File: src/rtl/envelope_sequencer_pkg.sv
// Shared definitions for the ADSR envelope sequencer: stage encoding and
// amplitude range helpers.
package envelope_sequencer_pkg;

    localparam int AMPLITUDE_BITS_DEFAULT = 8;
    localparam int RATE_BITS_DEFAULT      = 16;

    typedef enum logic [2:0] {
        ST_IDLE    = 3'd0,
        ST_ATTACK  = 3'd1,
        ST_DECAY   = 3'd2,
        ST_SUSTAIN = 3'd3,
        ST_RELEASE = 3'd4
    } env_state_e;

    function automatic int amplitude_max(input int bits);
        return (1 << bits) - 1;
    endfunction

    localparam int AMPLITUDE_MAX = amplitude_max(AMPLITUDE_BITS_DEFAULT);

endpackage

File: src/rtl/envelope_sequencer_rate_prescaler.sv
// Tick prescaler: emits a step on the tick where the count equals rate.
// A rate of 0 steps on every tick. Reusable for LFO/vibrato rate generation.
module rate_prescaler #(
    parameter int WIDTH = 16
) (
    input  logic             clk,
    input  logic             rst,
    input  logic             tick,
    input  logic [WIDTH-1:0] rate,
    input  logic             clear,
    output logic             step
);

    localparam logic [WIDTH-1:0] CNT_ONE = WIDTH'(1);

    logic [WIDTH-1:0] cnt_q;
    logic [WIDTH-1:0] cnt_d;

    assign step = tick && (cnt_q == rate);

    always_comb begin
        cnt_d = cnt_q;
        if (clear) begin
            cnt_d = '0;
        end else if (tick) begin
            cnt_d = step ? '0 : cnt_q + CNT_ONE;
        end
    end

    always_ff @(posedge clk or posedge rst) begin
        if (rst) begin
            cnt_q <= '0;
        end else begin
            cnt_q <= cnt_d;
        end
    end

endmodule

File: src/rtl/envelope_sequencer.sv
// Per-voice ADSR envelope: steps the amplitude through attack, decay,
// sustain and release at tick-based rates; all outputs registered.
module envelope_sequencer
    import envelope_sequencer_pkg::*;
#(
    parameter int AMPLITUDE_BITS = AMPLITUDE_BITS_DEFAULT,
    parameter int RATE_BITS      = RATE_BITS_DEFAULT
) (
    input  logic                      clk,
    input  logic                      rst,
    input  logic                      tick,
    input  logic                      note_on,
    input  logic                      note_off,
    input  logic [RATE_BITS-1:0]      attack_rate,
    input  logic [RATE_BITS-1:0]      decay_rate,
    input  logic [AMPLITUDE_BITS-1:0] sustain_level,
    input  logic [RATE_BITS-1:0]      release_rate,
    output logic [AMPLITUDE_BITS-1:0] amplitude,
    output logic                      active,
    output logic [2:0]                stage
);

    localparam logic [AMPLITUDE_BITS-1:0] AMP_MAX =
        AMPLITUDE_BITS'(amplitude_max(AMPLITUDE_BITS));
    localparam logic [AMPLITUDE_BITS-1:0] AMP_NEAR_MAX =
        AMPLITUDE_BITS'(amplitude_max(AMPLITUDE_BITS) - 1);
    localparam logic [AMPLITUDE_BITS-1:0] AMP_ONE = AMPLITUDE_BITS'(1);

    env_state_e                state_q;
    env_state_e                state_d;
    logic [AMPLITUDE_BITS-1:0] amp_q;
    logic [AMPLITUDE_BITS-1:0] amp_d;
    logic                      active_q;
    logic                      active_d;
    logic [RATE_BITS-1:0]      rate_sel;
    logic                      step;
    logic                      clear;
    logic                      release_ok;

    assign release_ok = note_off &&
        (state_q == ST_ATTACK || state_q == ST_DECAY || state_q == ST_SUSTAIN);

    always_comb begin
        rate_sel = '0;
        case (state_q)
            ST_ATTACK:  rate_sel = attack_rate;
            ST_DECAY:   rate_sel = decay_rate;
            ST_RELEASE: rate_sel = release_rate;
            default:    rate_sel = '0;
        endcase
    end

    rate_prescaler #(
        .WIDTH (RATE_BITS)
    ) u_prescaler (
        .clk   (clk),
        .rst   (rst),
        .tick  (tick),
        .rate  (rate_sel),
        .clear (clear),
        .step  (step)
    );

    always_ff @(posedge clk or posedge rst) begin
        if (rst) begin
            state_q  <= ST_IDLE;
            amp_q    <= '0;
            active_q <= 1'b0;
        end else begin
            state_q  <= state_d;
            amp_q    <= amp_d;
            active_q <= active_d;
        end
    end

    // Note events take priority over any pending stage progression.
    always_comb begin
        state_d = state_q;
        if (note_on) begin
            state_d = ST_ATTACK;
        end else if (release_ok) begin
            state_d = ST_RELEASE;
        end else begin
            case (state_q)
                ST_IDLE:    state_d = ST_IDLE;
                ST_ATTACK:  if (step && amp_q >= AMP_NEAR_MAX) state_d = ST_DECAY;
                ST_DECAY:   if (amp_q <= sustain_level) state_d = ST_SUSTAIN;
                ST_SUSTAIN: state_d = ST_SUSTAIN;
                ST_RELEASE: if (amp_q == '0) state_d = ST_IDLE;
                default:    state_d = ST_IDLE;
            endcase
        end
    end

    always_comb begin
        amp_d = amp_q;
        case (state_q)
            ST_IDLE:    amp_d = '0;
            ST_ATTACK:  if (step) amp_d = (amp_q == AMP_MAX) ? AMP_MAX : amp_q + AMP_ONE;
            ST_DECAY: begin
                if (amp_q <= sustain_level) begin
                    amp_d = sustain_level;
                end else if (step) begin
                    amp_d = amp_q - AMP_ONE;
                end
            end
            ST_SUSTAIN: amp_d = sustain_level;
            ST_RELEASE: if (step && amp_q != '0) amp_d = amp_q - AMP_ONE;
            default:    amp_d = '0;
        endcase
        // A note event discards any coincident step; amplitude carries over.
        if (note_on || release_ok) begin
            amp_d = amp_q;
        end
        active_d = (state_d != ST_IDLE);
        clear    = note_on || release_ok || (state_d != state_q);
    end

    assign amplitude = amp_q;
    assign active    = active_q;
    assign stage     = state_q;

endmodule

File: config.mk
export PLATFORM = ihp-sg13g2
export DESIGN_NAME = envelope_sequencer
export DESIGN_NICKNAME = d
export VERILOG_FILES = /design/src/rtl/envelope_sequencer_pkg.sv /design/src/rtl/envelope_sequencer_rate_prescaler.sv /design/src/rtl/envelope_sequencer.sv
export SDC_FILE = /design/constraint.sdc
export NUM_CORES = 1
export LEC_CHECK = 0
export BUFFER_PORTS_ARGS = -buffer_cell sg13g2_buf_2
export CAP_MARGIN = 25
export CORE_MARGIN = 20
export CORE_UTILIZATION = 56
export CTS_BUF_LIST = sg13g2_buf_16
export CTS_CLUSTER_DIAMETER = 150
export DETAILED_ROUTE_END_ITERATION = 12
export GPL_TIMING_DRIVEN = 0
export PLACE_DENSITY = 0.82
export SYNTH_ARGS = -nofsm -noshare
export SYNTH_HDL_FRONTEND = slang
export SYNTH_SLANG_ARGS = --single-unit
File: constraint.sdc
create_clock -name clk -period 2.43 [get_ports clk]
set_input_delay 0.729 -clock clk [delete_from_list [all_inputs] [get_ports clk]]
set_output_delay 0.729 -clock clk [all_outputs]
set_load 0.005 [all_outputs]
* Yosys cells after proc, flatten, opt, wreduce, memory -nomap -nowiden *
Index checks and enable logic that the tools add are counted.

word-level totals
  input bits = 61
  word-level logic and storage cells = 49
  bits in registers = 28
  output and inout bits = 12

operators by class
  mux-type cells = 16
  equality and inequality tests = 10
  $add $sub $neg = 3
  bitwise operators = 1
  $lt $le $gt $ge = 2
  reductions and logical operators = 13

operator list
  operator                                                  number
  2-to-1 mux 16 bit                                         3
  case mux 16 bit (3 select lines)                          1
  2-to-1 mux 8 bit                                          5
  case mux 8 bit (4 select lines)                           1
  adder 16 x 1 -> 16 bit, second input constant             1
  equality test 16 bit                                      1
  2-to-1 mux 3 bit                                          5
  case mux 3 bit (4 select lines)                           1
  adder 8 x 1 -> 8 bit, second input constant               1
  equality test 8 bit, second input constant                1
  greater-or-equal comparator 8 bit, second input constant  1
  less-or-equal comparator 8 bit                            1
  zero test 8 bit                                           1
  nonzero test 8 bit                                        1
  subtractor 8 x 1 -> 8 bit, second input constant          1
  equality test 3 x 2 -> 1 bit, second input constant       2
  logical AND 1 bit                                         4
  logical OR 1 bit                                          4
  inequality test 2 bit, second input constant              2
  AND reduction 4 bit                                       1
  equality test 3 x 1 -> 1 bit, second input constant       1
  equality test 3 bit, second input constant                1
  inequality test 3 x 2 -> 1 bit, second input constant     1
  inequality test 3 bit                                     1
  other kinds (3)                                           3

* Longest topological paths before layout *
Gate-level depths: netlist of the first run.

  depth after elaboration = 12
  mapped depth = 13
  gate-level depth less buffers = 9

* Cells and area by module *
A second synthesis of the first run with hierarchy kept.

second synthesis, totals
  cell total of the unflattened synthesis = 353
  area total of the unflattened synthesis = 4771.1 µm²

modules (own cells, without submodules)
  module              area an instance (µm²)  instances  cells an instance  sequential area each (µm²)
  envelope_sequencer  2849.6                  1          236                587.9
  rate_prescaler      1921.4                  1          117                783.8

* Worst setup path before layout of the first run *
No wires, ideal clock.

  path type = in2reg
  start point = in decay_rate[10]
  end point = reg amp_q[2] (netlist: amplitude[2])
  arrival time = 1.988 ns
  buffers on the path = 1
  stages on the path = 10
  required time = 2.308 ns
  setup time = 0.122 ns
  slack = 0.319 ns
  path through = nand3b_1 -> a21o_1 -> and3_1 -> or2_1 -> or4_1 -> nor4_2 -> o21ai_1 -> buf_4 -> o21ai_1 -> o21ai_1

on the way
  word-level cells in the longest chain between the ends = 6

RTL lines
  what                                    line                                     text
  from (decl)                             envelope_sequencer.sv:15                 input logic [RATE_BITS-1:0] decay_rate,
  case mux 16 bit (3 select lines) *      envelope_sequencer.sv:45                 case (state_q)
  equality test 16 bit *                  envelope_sequencer_rate_prescaler.sv:19  assign step = tick && (cnt_q == rate);
  logical AND 1 bit *                     envelope_sequencer_rate_prescaler.sv:19
  logical AND 1 bit                       envelope_sequencer.sv:108                ST_RELEASE: if (step && amp_q != '0) amp_d = amp_q - AMP_ONE;
  inequality test 2 bit (no source line)  --
  AND reduction 4 bit (no source line) *  --
  to (signal assigned)                    envelope_sequencer.sv:71                 amp_q <= amp_d;
  to (decl)                               envelope_sequencer.sv:31                 logic [AMPLITUDE_BITS-1:0] amp_q;

Every way passes the cells marked *; elsewhere a longest branch is shown, timed or not.
A chain may end at the register's enable or synchronous reset.

* Final worst setup path of the first run *
  start point = in sustain_level[0]
  end point = reg u_prescaler.cnt_q[7]

on the way
  word-level cells in the longest chain between the ends = 8

RTL lines
  what                                                     line                                     text
  from (decl)                                              envelope_sequencer.sv:16                 input logic [AMPLITUDE_BITS-1:0] sustain_level,
  less-or-equal comparator 8 bit *                         envelope_sequencer.sv:87                 ST_DECAY: if (amp_q <= sustain_level) state_d = ST_SUSTAIN;
  2-to-1 mux 3 bit *                                       envelope_sequencer.sv:87
  case mux 3 bit (4 select lines) *                        envelope_sequencer.sv:84                 case (state_q)
  2-to-1 mux 3 bit *                                       envelope_sequencer.sv:81                 end else if (release_ok) begin
  2-to-1 mux 3 bit *                                       envelope_sequencer.sv:79                 if (note_on) begin
  inequality test 3 bit *                                  envelope_sequencer.sv:116                clear = note_on || release_ok || (state_d != state_q);
  logical OR 1 bit *                                       envelope_sequencer.sv:116
  2-to-1 mux 16 bit or nonzero test 2 bit (tied branches)  --
  to (signal assigned)                                     envelope_sequencer_rate_prescaler.sv:34  cnt_q <= cnt_d;
  to (decl)                                                envelope_sequencer_rate_prescaler.sv:16  logic [WIDTH-1:0] cnt_q;

Marked as above.

==> results_dict.tcl, run 1 <==
set metrics [dict create \
    status "finished clean" \
    grt_busiest_layer "Metal2" \
    min_path_type "flip-flop to flip-flop" \
    ys_seq_area_share_pct 27.9 \
    drv_cap 0 \
    pwr_density_cell_nw_per_um2 278 \
    setup_viol 0 \
    use_metal3_pct 15.1 \
    hpwl_um 10300 \
    ctsLongestPathBuffers 2 \
    finalCoreUtilization_pct 71.9 \
    core_area_sq_um 8450 \
    drtAntennaViolNets 0 \
    start_kind "primary input" \
    drtIter0Drc 311 \
    yosysWarnings 1 \
    drc 0 \
    synth.ff_latch_count 28 \
    syn_inst 387 \
    relSlewSlack_pct 79.4 \
    cts_buffers 5 \
    layout-drive-gt1-share_pct 22.7 \
    fin_crit_ps 2310 \
    vias_per_cell 6.76 \
    h-tree-depth 2 \
    syn-num-nets 448 \
    tapCellCount 0 \
    dr.pass1.iters 4 \
    gr-usage-metal4_pct 0.295 \
    hold_viol_final 0 \
    areaGrowthSynthToFinish_pct 23.4 \
    worstPathRequired_ps 2440 \
    p_leak_nw 187 \
    placementRows 24 \
    grt_max_degree 9 \
    grt-ovfl-total 0 \
    die_x_um 134 \
    gp_congestion 0.585 \
    slowest_stage "a221oi_1" \
    worst_pin_slew_ps 517 \
    clock_latency_ps 130 \
    n_antenna_cell 0 \
    hp-start "u_prescaler.cnt_q[15]" \
    avgSynthCellArea_sq_um 12.7 \
    numClockSinks 28 \
    cts_root_buf "buf_16" \
    ioPinCount 73 \
    use_metal2_pct 23.9 \
    endpoint_kind "flip-flop" \
    critPathKind "primary input to flip-flop" \
    synth_area_sq_um 4920 \
    critical_path.max_stage_delay_ps 280 \
    worstPathArrival_ps 2320 \
    ir_drop_mv 4.41 \
    setup_tns_ps 0 \
    dieArea_sq_um 17900 \
    track_usage_pct 9.54 \
    final_nets 553 \
    die_y_um 134 \
    drt-total-wl_um 12800 \
    crit_chain "buf_2 > nor2b_1 > a221oi_1 > nor3_1 > nor4_2 > nor2_2 > a21o_1 > a22oi_1 > or2_1 > buf_1 > buf_1 > buf_2 > nor2_1" \
    finalCritPeriodShare_pct 95.2 \
    tritoncts "built" \
    antenna_found_initial 0 \
    grt_pass1_vias 3103 \
    startpoint "sustain_level[0]" \
    fmax_ghz 0.432 \
    ys_types 34 \
    r2r_start "stage[1]" \
    drv_slew 0 \
    drv_fanout 0 \
    grt_pass1_wl_um 19600 \
    path_clk_slew_ps 20 \
    io_buffers 71 \
    start_util_pct 58.2 \
    finalClockSkew_ps 2.88 \
    vias 3310 \
    crit_path_max_fanout 8 \
    wl_per_cell_um 26.0 \
]
## critical path: cells and delay by family
kind | cells | cell delay, ps
simple gates | 6 | 600
buf+inv | 4 | 490
compound gates | 3 | 490
## state kept, by name, summed over array words and instances (netlist names)
name,cells
active,1
amplitude,8
stage,3
u_prescaler.cnt_q,16
## layout by cell type (no fill, tap or decap), types with 3 or more instances in the layout
master	Yosys	layout
and3_1	3	3
nand4_1	7	7
nor2b_1	13	12
nor4_2	1	5
a21oi_1	24	24
nand2b_1	14	14
a22oi_1	26	26
or4_1	6	6
or2_1	3	3
o21ai_1	51	51
nand3b_1	23	23
nor4_1	10	6
xnor2_1	14	14
buf_4	1	3
nor3_1	9	9
or3_1	3	3
buf_2	6	87
dfrbpq_1	28	27
buf_16	1	6
a21o_1	5	5
nor2_1	29	28
nor2_2	2	3
and2_1	14	14
nand3_1	5	5
a221oi_1	10	10
buf_1	17	32
nand2_1	16	16
inv_1	32	32
and4_1	5	5
## area by class of cell
cell class | count | area, sq um
multi-input cells | 299 | 3130
flip-flops and latches | 28 | 1370
inverters | 33 | 185
repair buffers | 99 | 880
fillers | 411 | 2380
clock buffers | 5 | 227
plain buffers | 26 | 278
## Yosys cell counts
master | count | area, sq um
inv_4 | 1 | 10.9
nand2b_1 | 14 | 127
a21oi_1 | 24 | 218
nand3b_1 | 23 | 292
nor2_2 | 2 | 21.8
buf_8 | 2 | 47.2
buf_16 | 1 | 45.4
xnor2_1 | 14 | 203
nand4_1 | 7 | 76.2
or3_1 | 3 | 38.1
buf_1 | 17 | 123
nor3_1 | 9 | 81.6
a22oi_1 | 26 | 282
and4_1 | 5 | 72.6
and3_1 | 3 | 38.1
inv_1 | 32 | 174
nor4_1 | 10 | 109
xor2_1 | 2 | 29.0
nand2_1 | 16 | 116
nor4_2 | 1 | 21.8
mux2_1 | 2 | 36.3
a221oi_1 | 10 | 145
nand2b_2 | 2 | 29.0
and2_1 | 14 | 127
nor2b_1 | 13 | 118
buf_2 | 6 | 54.4
a21o_1 | 5 | 63.5
dfrbpq_1 | 28 | 1370
or4_1 | 6 | 87.1
buf_4 | 1 | 14.5
nor2_1 | 29 | 210
o21ai_1 | 51 | 463
nand3_1 | 5 | 45.4
or2_1 | 3 | 27.2
## per-layer routing
layer / vias up / part of all wire [%] / wire, um
Metal5: - / 0 / 0
Metal1: 1612 / - / -
Metal2: 1551 / 48 / 6080
Metal4: 0 / 6.2 / 794
Metal3: 147 / 46 / 5890
## final timing paths
check,cells past startpoint,endpoint,slack [ps]
worst min register to register,2,u_prescaler.cnt_q[15],340
min in group asynchronous,3,stage[2],1040
max in group asynchronous,5,u_prescaler.cnt_q[0],820
worst max-delay path,13,u_prescaler.cnt_q[7],120
worst max register to register,15,active,160
worst min-delay path,2,u_prescaler.cnt_q[15],340
## metrics by stage
stage	setup WS (ps)	std cells	area, sq um	hold slack [ps]	power (mW)
global route	-17.0	490	6070	359	1.77
CTS	35.1	489	5990	338	1.68
global placement	-44.1	458	5560	316	1.22
detailed placement	-307	480	5720	324	1.24
finish	117	490	6070	340	1.69
floorplan	319	387	4920	297	1.07
## power by group
group          internal (mW)  switching, mW
combinational          0.235          0.303
sequential             0.700         0.0274
clock                  0.300          0.126
## repair_timing
item	4_1_cts	5_1_grt
hold buffers	0	0
pin swaps	5	4
setup endpoints to repair	23	24
setup buffers	4	2
resized for setup	4	16
## kinds of logic after synthesis
family          share of synthesized area (%)
flops                                    27.9
mux                                     0.738
xor+xnor                                 4.72
simple gates                             33.3
compound gates                           23.8
buf+inv                                  9.55
No activity file was read; power rests on OpenSTA's default activity.
==> run 2: changes to the inputs <==
--- a/config.mk
+++ b/config.mk
@@ -8,12 +8,11 @@
 export BUFFER_PORTS_ARGS = -buffer_cell sg13g2_buf_2
 export CAP_MARGIN = 25
 export CORE_MARGIN = 20
-export CORE_UTILIZATION = 56
+export CORE_UTILIZATION = 30
 export CTS_BUF_LIST = sg13g2_buf_16
 export CTS_CLUSTER_DIAMETER = 150
 export DETAILED_ROUTE_END_ITERATION = 12
 export GPL_TIMING_DRIVEN = 0
-export PLACE_DENSITY = 0.82
 export SYNTH_ARGS = -nofsm -noshare
 export SYNTH_HDL_FRONTEND = slang
 export SYNTH_SLANG_ARGS = --single-unit
==> run 2 against run 1 <==
  * Combinational power grew 2%
  * Hold slack got worse by 10 ps
  * Non-clock buffer count up 4
  * Die area grew 58%
  * Critical path depth up 3
  * Sequential share of layout area is 0.16 points lower
  * Core utilization shrank 33 points
  * Largest power group unchanged
  * Highest routed layer unchanged
==> results_dict.tcl, run 2 (synthesized netlist as in run 1, its figures left out) <==
set metrics [dict create \
    grt_pass1_wl_um 21600 \
    drv_slew 0 \
    areaGrowthSynthToFinish_pct 24.3 \
    critPathKind "flip-flop to flip-flop" \
    finalClockSkew_ps 2.38 \
    wl_per_cell_um 28.7 \
    ioPinCount 73 \
    r2r_cells 16 \
    drv_fanout 0 \
    ctsLongestPathBuffers 2 \
    dieArea_sq_um 28200 \
    power_frac_comb_pct 32.0 \
    cts_hold_buf 0 \
    die_y_um 168 \
    fin_crit_ps 2290 \
    drv_cap 0 \
    grt_max_degree 9 \
    dp.cells 480 \
    ir_drop_mv 3.79 \
    stdcell_count 494 \
    worstPathArrival_ps 2300 \
    p_leak_nw 639 \
    status "finished clean" \
    min_path_cells 2 \
    drc 0 \
    n_antenna_cell 0 \
    path_clk_slew_ps 30 \
    min_path_type "flip-flop to flip-flop" \
    core_area_sq_um 15900 \
    r2r_start "stage[1]" \
    largest_reg_flops 16 \
    h-tree-depth 2 \
    dr.pass1.iters 4 \
    tritoncts "built" \
    cts_root_buf "buf_16" \
    switching_share_pct 28.0 \
    final_nets 557 \
    io_buffers 71 \
    setup_tns_ps 0 \
    power.internal_mw 1.24 \
    tapCellCount 0 \
    start_kind "flip-flop" \
    place_area_sq_um 5720 \
    hold_viol_final 0 \
    drtAntennaViolNets 0 \
    power.share.sequential_pct 42.5 \
    drt-total-wl_um 14200 \
    pwr_density_cell_nw_per_um2 281 \
    endpoint_kind "flip-flop" \
    final_cell_area_sq_um 6120 \
    r2r_end "amplitude[3]" \
    final_cell_mix "buf_2 (90), o21ai_1 (51), buf_1 (33)" \
    regMostFlops "u_prescaler.cnt_q" \
    vias_per_cell 6.63 \
    vias 3273 \
    switching_power_mw 0.483 \
    hpwl_um 11600 \
    clock_latency_ps 140 \
    clkPwrFrac_pct 25.5 \
    cts_buffers 5 \
    placementRows 33 \
    grt_pass1_vias 3246 \
    worst_pin_slew_ps 546 \
    design_power_total_mw 1.72 \
    final_common_cell "buf_2" \
    grt-ovfl-total 0 \
    hold_end "u_prescaler.cnt_q[10]" \
    gp_congestion 0.571 \
    finalCritPeriodShare_pct 94.1 \
    numClockSinks 28 \
    setup_viol 0 \
    start_util_pct 30.9 \
    antenna_found_initial 0 \
    fmax_ghz 0.437 \
    layout-drive-gt1-share_pct 23.5 \
    track_usage_pct 6.64 \
    die_x_um 168 \
    drtIter0Drc 192 \
    relSlewSlack_pct 78.2 \
    crit_path_max_fanout 8 \
    r2r_slack_ps 140 \
    hp-start "u_prescaler.cnt_q[10]" \
    worstPathRequired_ps 2450 \
]
run 2: changes by cell type in the layout (fill, tap and decap cells not counted):
cell,previous run,this run
buf_1,32,33
and4_1,5,4
nor3_2,0,1
and4_2,0,1
nor3_1,9,8
buf_2,87,90
run 2: how the worst max path moves through the flow:
stage / from / to / depth (start not counted)
2_1_floorplan: decay_rate[10] / amplitude[2] / 10
3_3_place_gp: decay_rate[10] / amplitude[3] / 11
3_5_place_dp: stage[1] / amplitude[4] / 14
4_1_cts: stage[1] / amplitude[7] / 16
5_1_grt: sustain_level[0] / amplitude[2] / 11
6_report: stage[1] / amplitude[3] / 16
run 2: worst max-delay path: stages (launching register included):
cell and delay [ps]:
dfrbpq_2 200, buf_16 80, buf_2 100, nand2b_2 150, nor2_2 120, buf_8 100, buf_2 130, a22oi_1 120
xnor2_1 130, or4_1 260, nor4_2 140, buf_2 140, o21ai_1 100, buf_4 100, buf_2 120, o21ai_1 110
o21ai_1 60
run 2: through the flow:
step | worst slack (ps) | utilization, % | hold slack (ps)
4_1_cts | 12.2 | 37.8 | 336
2_1_floorplan | 319 | - | 297
3_5_place_dp | -386 | 35.9 | 327
6_report | 143 | 38.4 | 330
5_1_grt | -19.1 | 38.4 | 351
3_3_place_gp | -119 | 34.9 | 320
run 2: repair_timing:
action,in CTS,in global routing
setup endpoints to repair,26,24
resized for setup,8,17
pin swaps,4,9
setup buffers,5,6
run 2: final cells by class:
class / count / area [sq um]
inverters: 33 / 185
multi-input cells: 299 / 3140
flip-flops and latches: 28 / 1370
repair buffers: 104 / 922
plain buffers: 25 / 270
fillers: 1061 / 9810
clock buffers: 5 / 227
run 2: power by group through the flow:
stage | clock [mW] | combinational (mW) | sequential, mW
after floorplan | 0 | 0.345 | 0.727
after global placement | 0 | 0.501 | 0.732
after detailed placement | 0 | 0.524 | 0.734
after CTS | 0.441 | 0.534 | 0.730
after global routing | 0.461 | 0.612 | 0.736
final | 0.439 | 0.551 | 0.731
run 2: metal layers:
| layer | wire length [um] | global-route usage [%] |
|---|---|---|
| Metal5 | 0 | 0 |
| Metal4 | 505 | 0.242 |
| Metal3 | 6660 | 10.8 |
| Metal2 | 7010 | 16.1 |
==> run 3: changes to the inputs <==
--- a/config.mk
+++ b/config.mk
@@ -12,7 +12,6 @@
 export CTS_BUF_LIST = sg13g2_buf_16
 export CTS_CLUSTER_DIAMETER = 150
 export DETAILED_ROUTE_END_ITERATION = 12
-export GPL_TIMING_DRIVEN = 0
 export SYNTH_ARGS = -nofsm -noshare
 export SYNTH_HDL_FRONTEND = slang
 export SYNTH_SLANG_ARGS = --single-unit
==> run 3 against run 2 <==
  * Clock power is 3% lower
  * Non-clock buffer count shrank 21
  * Core utilization down 2.0 points
  * Global-route usage shrank 0.61 points
  * Die area did not move
  * Sequential share of layout area increased by 1.2 points
  * Largest power group unchanged
==> results_dict.tcl, run 3 (synthesized netlist as in run 1, its figures left out) <==
set metrics [dict create \
    status "finished clean" \
    final_cell_mix "buf_2 (77), o21ai_1 (51), inv_1 (32)" \
    h-tree-depth 2 \
    finalClockSkew_ps 1.45 \
    hold_end "u_prescaler.cnt_q[10]" \
    p_leak_nw 656 \
    design_power_total_mw 1.66 \
    hpwl_um 10800 \
    drv_fanout 0 \
    regMostFlops "u_prescaler.cnt_q" \
    postCtsSetupRepairBufs 0 \
    worstPathRequired_ps 2440 \
    r2r_slack_ps 310 \
    slowest_stage "nor4_1" \
    cpLargestDelayFamily "compound AO/OA/AOI/OAI gates" \
    wl_metal4_um 207 \
    antenna_found_initial 0 \
    worst_pin_slew_ps 521 \
    finalCoreUtilization_pct 36.4 \
    crit_cells 11 \
    crit_chain "buf_2 > inv_1 > a221oi_1 > nor3_1 > nor4_1 > nor2_1 > a221oi_1 > o21ai_1 > buf_1 > o21ai_1 > o21ai_1" \
    r2r_start "stage[1]" \
    dieArea_sq_um 28200 \
    relSlewSlack_pct 79.2 \
    numClockSinks 28 \
    metal3_length_um 6170 \
    drtAntennaViolNets 0 \
    largest_reg_flops 16 \
    cts_root_buf "buf_16" \
    endpoint_kind "flip-flop" \
    min_path_type "flip-flop to flip-flop" \
    cts_buffers 5 \
    track_usage_pct 6.03 \
    fin_crit_ps 2240 \
    fmax_ghz 0.447 \
    n_antenna_cell 0 \
    drv_cap 0 \
    cts_hold_buf 0 \
    hp-start "u_prescaler.cnt_q[10]" \
    final_common_cell "buf_2" \
    tritoncts "built" \
    r2r_end "amplitude[3]" \
    clock_latency_ps 140 \
    ctsLongestPathBuffers 2 \
    drt-total-wl_um 12600 \
    finalCritPeriodShare_pct 92.1 \
    grt_pass1_wl_um 20000 \
    wl_per_cell_um 26.7 \
    tapCellCount 0 \
    placementRows 33 \
    dr.pass1.iters 4 \
    setup_viol 0 \
    vias 3078 \
    grt_pass1_vias 3136 \
    worstPathArrival_ps 2250 \
    drv_slew 0 \
    min_path_cells 2 \
    rsz0062_at_grt "false" \
    io_buffers 72 \
    core_area_sq_um 15900 \
    start_kind "primary input" \
    r2r_cells 13 \
    pwr_density_cell_nw_per_um2 287 \
    start_util_pct 30.9 \
    crit_buf_inv 3 \
    drc 0 \
    final_nets 536 \
    drtIter0Drc 178 \
    metal2_length_um 6230 \
    critical_path.most_common_cell "o21ai_1" \
    grt-ovfl-total 0 \
    setup_tns_ps 0 \
    areaGrowthSynthToFinish_pct 17.7 \
    fin_hold_ws_ps 337 \
    hold_viol_final 0 \
    critPathKind "primary input to flip-flop" \
    cts_resized 0 \
    grt_max_degree 9 \
    startpoint "sustain_level[2]" \
    die_x_um 168 \
    layout-drive-gt1-share_pct 18.8 \
    critical_path.max_stage_delay_ps 230 \
    ioPinCount 73 \
    ir_drop_mv 6.34 \
    die_y_um 168 \
    vias_per_cell 6.51 \
    path_clk_slew_ps 20 \
    crit_path_max_fanout 8 \
    gp_congestion 0.581 \
]
## run 3: cell count changes in the layout (fill, tap and decap cells not counted), sizes merged
| cell | previous run | this run |
|---|---|---|
| buf | 134 | 113 |
## run 3: metrics by stage
step / setup WS (ps) / cells / cell area (sq um)
floorplan: 319 / 387 / 4920
global placement: 173 / 468 / 5570
detailed placement: 93.2 / 468 / 5570
CTS: 241 / 473 / 5790
global route: 30.0 / 473 / 5790
finish: 193 / 473 / 5790
## run 3: final cells by class
type | count | area (sq um)
repair buffers | 108 | 931
fillers | 1061 | 10100
flip-flops and latches | 28 | 1370
clock buffers | 5 | 227
multi-input cells | 299 | 3080
inverters | 33 | 185
## run 3: tightest hold or removal path: stages, from the launching register on
cell      delay, ps
dfrbpq_1        200
nand2_1          50
a21oi_1          50
## run 3: worst max path at each step
stage | end | slack [ps]
after detailed placement | amplitude[3] | 90
after CTS | amplitude[3] | 240
after global placement | amplitude[1] | 170
after global routing | amplitude[3] | 30
final | amplitude[3] | 190
after floorplan | amplitude[2] | 320
## run 3: per-layer routing
layer | GRT usage, % | part of all wire (%) | up-vias
Metal5 | 0 | 0.15 | -
Metal4 | 0.0647 | 1.6 | 2
Metal3 | 10.3 | 49 | 50
Metal2 | 14.2 | 49 | 1443
Metal1 | - | - | 1583
## run 3: power by group
group | internal [mW] | switching [mW]
sequential | 0.700 | 0.0511
combinational | 0.214 | 0.275
clock | 0.300 | 0.124
